### src/rtl/eq_tap_mac_sequencer_if.sv
// Control/coefficient/tap-stream bundle between EQ control, the tap
// sequencer and the FIR coefficient load port.
interface eq_tap_mac_sequencer_if #(
  parameter int NBANDS = 4,
  parameter int GAIN_W = 2,
  parameter int NTAPS  = 32,
  parameter int COEF_W = 16
);
  localparam int BAND_W = (NBANDS > 1) ? $clog2(NBANDS) : 1;
  localparam int TAP_W  = (NTAPS > 1) ? $clog2(NTAPS) : 1;

  logic [NBANDS*GAIN_W-1:0] eqVal;
  logic                     start;
  logic                     coef_we;
  logic [BAND_W-1:0]        coef_band;
  logic [TAP_W-1:0]         coef_addr;
  logic [COEF_W-1:0]        coef_data;
  logic                     tap_ready;
  logic [COEF_W-1:0]        desiredTap;
  logic [TAP_W-1:0]         tapnum;
  logic                     tap_valid;
  logic                     busy;
  logic                     done;

  modport master (
    output eqVal, start, coef_we, coef_band, coef_addr, coef_data, tap_ready,
    input  desiredTap, tapnum, tap_valid, busy, done
  );

  modport slave (
    input  eqVal, start, coef_we, coef_band, coef_addr, coef_data, tap_ready,
    output desiredTap, tapnum, tap_valid, busy, done
  );
endinterface

### src/rtl/eq_tap_mac_sequencer.sv
// Builds each FIR tap as a gain-weighted sum of per-band base coefficients,
// one band per cycle, and streams the saturated taps out with a handshake.
module eq_tap_mac_sequencer #(
  parameter int NBANDS = 4,
  parameter int GAIN_W = 2,
  parameter int NTAPS  = 32,
  parameter int COEF_W = 16
) (
  input logic                   clk,
  input logic                   reset,
  eq_tap_mac_sequencer_if.slave bus
);
  localparam int BAND_W = (NBANDS > 1) ? $clog2(NBANDS) : 1;
  localparam int TAP_W  = (NTAPS > 1) ? $clog2(NTAPS) : 1;
  localparam int PROD_W = COEF_W + GAIN_W + 1;
  localparam int ACC_W  = COEF_W + GAIN_W + BAND_W + 1;

  localparam logic signed [ACC_W-1:0] SAT_MAX = {{(ACC_W-COEF_W+1){1'b0}}, {(COEF_W-1){1'b1}}};
  localparam logic signed [ACC_W-1:0] SAT_MIN = {{(ACC_W-COEF_W+1){1'b1}}, {(COEF_W-1){1'b0}}};

  typedef enum logic [1:0] {S_IDLE, S_MAC, S_OUT} state_t;

  state_t                   r_state, w_state_nxt;
  logic signed [COEF_W-1:0] r_table [NBANDS][NTAPS];
  logic [NBANDS*GAIN_W-1:0] r_gain, w_gain_nxt;
  logic signed [ACC_W-1:0]  r_acc, w_acc_nxt;
  logic [BAND_W-1:0]        r_band, w_band_nxt;
  logic [TAP_W-1:0]         r_n, w_n_nxt;
  logic [COEF_W-1:0]        r_tap, w_tap_nxt;
  logic [TAP_W-1:0]         r_tapnum, w_tapnum_nxt;
  logic                     r_valid, w_valid_nxt;
  logic                     r_busy, w_busy_nxt;
  logic                     r_done, w_done_nxt;

  logic [GAIN_W-1:0]        w_gain_sel;
  logic signed [COEF_W-1:0] w_coef;
  logic signed [PROD_W-1:0] w_prod;
  logic signed [ACC_W-1:0]  w_sum;
  logic [COEF_W-1:0]        w_sat;

  // Unsigned gain is zero-extended so the multiply stays signed.
  assign w_gain_sel = r_gain[r_band*GAIN_W +: GAIN_W];
  assign w_coef     = r_table[r_band][r_n];
  assign w_prod     = $signed({1'b0, w_gain_sel}) * w_coef;
  assign w_sum      = r_acc + $signed({{(ACC_W-PROD_W){w_prod[PROD_W-1]}}, w_prod});

  always_comb begin
    if (w_sum > SAT_MAX)      w_sat = SAT_MAX[COEF_W-1:0];
    else if (w_sum < SAT_MIN) w_sat = SAT_MIN[COEF_W-1:0];
    else                      w_sat = w_sum[COEF_W-1:0];
  end

  // NOTE: every output gets a default before the case so no path leaves a latch.
  always_comb begin
    w_state_nxt  = r_state;
    w_gain_nxt   = r_gain;
    w_acc_nxt    = r_acc;
    w_band_nxt   = r_band;
    w_n_nxt      = r_n;
    w_tap_nxt    = r_tap;
    w_tapnum_nxt = r_tapnum;
    w_valid_nxt  = r_valid;
    w_busy_nxt   = r_busy;
    w_done_nxt   = 1'b0;
    unique case (r_state)
      S_IDLE: if (bus.start) begin
        w_gain_nxt  = bus.eqVal;
        w_acc_nxt   = '0;
        w_band_nxt  = '0;
        w_n_nxt     = '0;
        w_busy_nxt  = 1'b1;
        w_state_nxt = S_MAC;
      end
      S_MAC: begin
        w_acc_nxt = w_sum;
        if (r_band == BAND_W'(NBANDS-1)) begin
          w_tap_nxt    = w_sat;
          w_tapnum_nxt = r_n;
          w_valid_nxt  = 1'b1;
          w_state_nxt  = S_OUT;
        end else begin
          w_band_nxt = r_band + BAND_W'(1);
        end
      end
      S_OUT: if (bus.tap_ready) begin
        w_valid_nxt = 1'b0;
        if (r_n == TAP_W'(NTAPS-1)) begin
          w_done_nxt  = 1'b1;
          w_busy_nxt  = 1'b0;
          w_state_nxt = S_IDLE;
        end else begin
          w_n_nxt     = r_n + TAP_W'(1);
          w_acc_nxt   = '0;
          w_band_nxt  = '0;
          w_state_nxt = S_MAC;
        end
      end
      default: w_state_nxt = S_IDLE;
    endcase
  end

  // NOTE: sequential state uses non-blocking assignments so all registers
  // update together from the same pre-edge values.
  always_ff @(posedge clk) begin
    if (reset) r_state <= S_IDLE;
    else       r_state <= w_state_nxt;
  end

  always_ff @(posedge clk) begin
    if (reset) begin
      r_gain   <= '0;
      r_acc    <= '0;
      r_band   <= '0;
      r_n      <= '0;
      r_tap    <= '0;
      r_tapnum <= '0;
      r_valid  <= 1'b0;
      r_busy   <= 1'b0;
      r_done   <= 1'b0;
    end else begin
      r_gain   <= w_gain_nxt;
      r_acc    <= w_acc_nxt;
      r_band   <= w_band_nxt;
      r_n      <= w_n_nxt;
      r_tap    <= w_tap_nxt;
      r_tapnum <= w_tapnum_nxt;
      r_valid  <= w_valid_nxt;
      r_busy   <= w_busy_nxt;
      r_done   <= w_done_nxt;
    end
  end

  // NOTE: the coefficient table has no reset so it maps onto plain RAM and
  // survives a sequence abort.
  always_ff @(posedge clk) begin
    if (r_state == S_IDLE && bus.coef_we)
      r_table[bus.coef_band][bus.coef_addr] <= bus.coef_data;
  end

  assign bus.desiredTap = r_tap;
  assign bus.tapnum     = r_tapnum;
  assign bus.tap_valid  = r_valid;
  assign bus.busy       = r_busy;
  assign bus.done       = r_done;
endmodule

### src/flat_wrapper.sv
// flat-port wrapper written by rule: the top's interface ports become plain ports
module eq_tap_mac_sequencer_flat 
#(
  parameter int NBANDS = 4,
  parameter int GAIN_W = 2,
  parameter int NTAPS  = 32,
  parameter int COEF_W = 16
)
  (clk, reset, bus_eqVal, bus_start, bus_coef_we, bus_coef_band, bus_coef_addr, bus_coef_data, bus_tap_ready, bus_desiredTap, bus_tapnum, bus_tap_valid, bus_busy, bus_done);
  eq_tap_mac_sequencer_if #(.NBANDS(NBANDS), .GAIN_W(GAIN_W), .NTAPS(NTAPS), .COEF_W(COEF_W)) bus_i ();
  input logic clk;
  input logic reset;
  input wire logic [$bits(bus_i.eqVal)-1:0] bus_eqVal;
  input wire logic [$bits(bus_i.start)-1:0] bus_start;
  input wire logic [$bits(bus_i.coef_we)-1:0] bus_coef_we;
  input wire logic [$bits(bus_i.coef_band)-1:0] bus_coef_band;
  input wire logic [$bits(bus_i.coef_addr)-1:0] bus_coef_addr;
  input wire logic [$bits(bus_i.coef_data)-1:0] bus_coef_data;
  input wire logic [$bits(bus_i.tap_ready)-1:0] bus_tap_ready;
  output wire logic [$bits(bus_i.desiredTap)-1:0] bus_desiredTap;
  output wire logic [$bits(bus_i.tapnum)-1:0] bus_tapnum;
  output wire logic [$bits(bus_i.tap_valid)-1:0] bus_tap_valid;
  output wire logic [$bits(bus_i.busy)-1:0] bus_busy;
  output wire logic [$bits(bus_i.done)-1:0] bus_done;
  assign bus_i.eqVal = bus_eqVal;
  assign bus_i.start = bus_start;
  assign bus_i.coef_we = bus_coef_we;
  assign bus_i.coef_band = bus_coef_band;
  assign bus_i.coef_addr = bus_coef_addr;
  assign bus_i.coef_data = bus_coef_data;
  assign bus_i.tap_ready = bus_tap_ready;
  assign bus_desiredTap = bus_i.desiredTap;
  assign bus_tapnum = bus_i.tapnum;
  assign bus_tap_valid = bus_i.tap_valid;
  assign bus_busy = bus_i.busy;
  assign bus_done = bus_i.done;
  eq_tap_mac_sequencer #(.NBANDS(NBANDS), .GAIN_W(GAIN_W), .NTAPS(NTAPS), .COEF_W(COEF_W)) u_core (.clk(clk), .reset(reset), .bus(bus_i));
endmodule
### config.mk
export PLATFORM = ihp-sg13g2
export DESIGN_NAME = eq_tap_mac_sequencer_flat
export DESIGN_NICKNAME = d
export VERILOG_FILES = /design/src/rtl/eq_tap_mac_sequencer_if.sv /design/src/rtl/eq_tap_mac_sequencer.sv /design/src/flat_wrapper.sv
export SDC_FILE = /design/constraint.sdc
export NUM_CORES = 2
export LEC_CHECK = 0
export BUFFER_PORTS_ARGS = -buffer_cell sg13g2_buf_2
export CAP_MARGIN = 20
export CORE_MARGIN = 20
export CORE_UTILIZATION = 35
export DETAILED_ROUTE_END_ITERATION = 8
export GPL_TIMING_DRIVEN = 1
export PLACE_DENSITY_LB_ADDON = 0.1
export SLEW_MARGIN = 0
export SYNTH_ARGS = -nofsm -noshare
export SYNTH_HDL_FRONTEND = slang
export SYNTH_SLANG_ARGS = --single-unit
### constraint.sdc
create_clock -name clk -period 4.74 [get_ports clk]
set_input_delay 0.948 -clock clk [delete_from_list [all_inputs] [get_ports clk]]
set_output_delay 0.948 -clock clk [all_outputs]
set_load 0.01 [all_outputs]
==> impl_results.md <==
- Status: finished with violations
- Failing checks: max-fanout violations
- Largest net degree at the start of global routing: 17
- Sw Pwr: 7.45 mW
- Num ports: 60
- Global-route wire length before repair: 603 mm
- Net Sw Frac: 16.1%
- Final Setup Violations: 0
- GRT Overall Usage: 9.26%
- Tap Count: 0
- CTS tree: done
- Top Metal Used: Metal5
- Via density: 6.18
- Vias: 59600
- Mapped Area: 183000 µm²
- Die Height: 764 µm
- Total gr overflow: 0
- Setup crit start kind: flop
- Fin. max-slew vios: 0
- Total Power: 46.3 mW
- Crit-path slowest cell: mux4_1
- Fin. Hold Viols: 0
- Layout area overhead: 18.9%
- Setup ws final: 269 ps
- Synth cell types: 41
- Buf/Inv on CP: 8
- Min Tclk post-route: 4470 ps
- Core area: 520000 µm²
- Yosys Warn Count: 1
- Starting Density: 35.3%
- Worst path most repeated cell: a221oi_1
- #FFs+latches synth: 2112
- PwrDens: 213 nW/µm²
- Sink Count: 2112
- Slew HR: 63.0%
- Crit Path Category: reg -> reg
- Post-synth top cells: mux2_1, dfrbpq_1, buf_1, mux4_1, nand2_1
- Max-fanout violation count: 6
- WL Metal2: 216 mm
- Cell count after synthesis: 6817
- Critical-path maximum fanout: 8
- Iter 0 DRT Violations: 2527
- CP endpoint kind: flop
- HP Start: u_core.bus.tap_valid
- Maxcap violations: 0
- Syn Area/Cell: 26.9 µm²
- DRC viols: 0
- Root buffer cell: buf_16
- Wire length on Metal4: 5.11 mm
- Clock transition at path regs: 30 ps
- Vias in the first global route: 65900
- Area leader, netlist: dfrbpq_1
- H-tree depth: 6
- Nets: 9609
- Sequential element share of the synthesized area: 56.4%
- Number of detailed-route iterations in the first pass: 5
- Worst hold path class: reg -> reg
- DR WL/cell: 45.0 µm
- Final Cell Area: 218000 µm²
- Count leader, synth: mux2_1
- Total internal power: 38.9 mW
- Worst-skew pair later-pin latency: 490 ps
- Final Non-Filler Cells: 9639
- Clock share of power: 38.6%
- Static leakage: 20300 nW
- IO Port Bufs: 59
- FMAX: 224 MHz
- Initial antenna violation count: 17
- Comb pwr share: 5.4%
- Post-DRT Antenna Nets: 0
- Critical Path AT: 4820 ps
- Cell Area, Placed: 199000 µm²
- Clock skew: 19.8 ps
- Req. time, crit path: 5090 ps
- Final period util: 94.3%
- DP Worst Slack: -47.8 ps
- Synth top area share: 56.4%
- Row cnt: 190
- Peak supply drop: 0.00460 V
- Drt total wl: 434 mm
- Reg power frac: 56.0%
- Main synth FF type: dfrbpq_1
- CP delay by family, top: simple AND/OR/NAND/NOR gates
- CTS buffer count: 333
- Worst-margin pin slew: 927 ps
- Clock Path Buffers: 4
- Final core utilization: 42.0%
- Post-DP HPWL: 330 mm
- Die footprint: 583000 µm²
- CP max stage delay: 320 ps
- Top post-synthesis cells by area: dfrbpq_1, mux2_1, mux4_1
- Die X: 764 µm
- Placed insts: 9208
- WL Metal3: 213 mm
- Share of cells above drive strength 1: 8.14%
- Placer Congestion: 0.483
==> final timing paths <==
check	cells after the start	slack, ps	to
setup / recovery	27	270	u_core.bus.desiredTap[4]
hold / removal	2	300	u_core.bus.tap_valid
setup reg to reg	27	270	u_core.bus.desiredTap[4]
hold reg to reg	2	300	u_core.bus.tap_valid
==> worst register-to-register path, stage by stage (launching register included) <==
cell      delay, ps
dfrbpq_2        230
buf_8           110
buf_8           110
buf_4           130
mux4_1          320
and2_1          120
nor4_1          210
a221oi_1        200
nor4_2          240
buf_2           140
buf_2            90
and3_1          120
a221oi_1         50
a221oi_1        230
nor2_2          100
a221oi_1        180
nand4_1         280
and4_1          190
or4_1           250
o21ai_1         130
buf_2           130
buf_1            80
nor2b_2         100
nor3_1           50
o21ai_1         130
buf_2           160
nand2_1          90
a221oi_1        150
==> flip-flops by register name (all words and copies together) (netlist names), named ones only <==
| signal | count |
|---|---|
| u_core.r_band | 2 |
| u_core.bus.tapnum | 5 |
| u_core.r_state | 2 |
| u_core.r_table | 2048 |
| u_core.bus.done | 1 |
| u_core.r_acc | 21 |
| u_core.bus.busy | 1 |
| u_core.r_n | 5 |
| u_core.bus.desiredTap | 16 |
| u_core.bus.tap_valid | 1 |
| u_core.r_gain | 8 |
==> cells in the final DEF, fill, tap and decap left out, types with 12 or more instances in the layout <==
cell / Yosys / final
and3_1: 18 / 18
antennanp: 0 / 12
nand3_1: 40 / 40
nand2_1: 207 / 201
buf_8: 91 / 59
a221oi_1: 51 / 51
a21o_1: 26 / 23
and2_1: 39 / 39
mux4_1: 562 / 562
a21oi_1: 95 / 93
nor2_1: 184 / 183
nand2b_1: 68 / 67
nand3b_1: 14 / 14
buf_1: 628 / 834
or2_1: 26 / 26
buf_2: 53 / 206
nand4_1: 29 / 29
a22oi_1: 80 / 80
nor3_1: 30 / 29
tiehi: 1 / 2112
xnor2_1: 33 / 33
dfrbpq_1: 2112 / 2110
xor2_1: 12 / 12
mux2_1: 2148 / 2141
buf_16: 15 / 392
buf_4: 71 / 66
inv_1: 56 / 55
o21ai_1: 50 / 50
==> power groups by stage <==
stage	logic [mW]	registers, mW	clock network [mW]
after global routing	2.71	26.0	18.7
after floorplan	1.92	26.0	0
after detailed placement	2.46	26.2	0
final	2.50	26.0	17.9
after CTS	2.48	26.0	18.0
after global placement	2.46	26.1	0
==> stage by stage <==
| stage | setup TNS, ps | hold WS [ps] |
|---|---|---|
| finish | 0 | 298 |
| global route | -90.5 | 316 |
| CTS | 0 | 300 |
| detailed placement | -225 | 292 |
| global placement | -1270 | 288 |
| floorplan | 0 | 275 |
==> final cells by class <==
type                            count  area, µm²
Antenna cell                       12       65.3
Clock buffer                      389      17600
Fill cell                       29600     302000
Inverter                           60        339
Multi-Input combinational cell   3786      70800
Sequential cell                  2112     103000
Tie cell                         2112      15300
Timing Repair Buffer             1168      10400
==> layer usage <==
layer	vias up	global-route usage (%)
Metal5	-	0.0371
Metal2	28400	20.5
Metal3	608	16.7
Metal4	14	0.0907
Metal1	30600	-
==> what timing repair did <==
action | CTS | global route
setup endpoints to repair | 15 | 22
pin swaps | 2 | 57
gates resized for setup | 3 | 118
setup buffers | 3 | 29
hold buffers | 0 | 0
==> cell families (layout without fill, tap and decap cells) <==
group	count (synthesis)	after routing	synth area share, %
other	1	2124	0.00396
multiplexers	2710	2710	32.9
AO/OA/AOI/OAI	306	306	1.81
flip-flops	2112	2112	56.4
AND/OR/NAND/NOR	725	725	3.44
buffers and inverters	918	1617	5.04
XOR/XNOR	45	45	0.356
(Power assumes the default switching activity.)
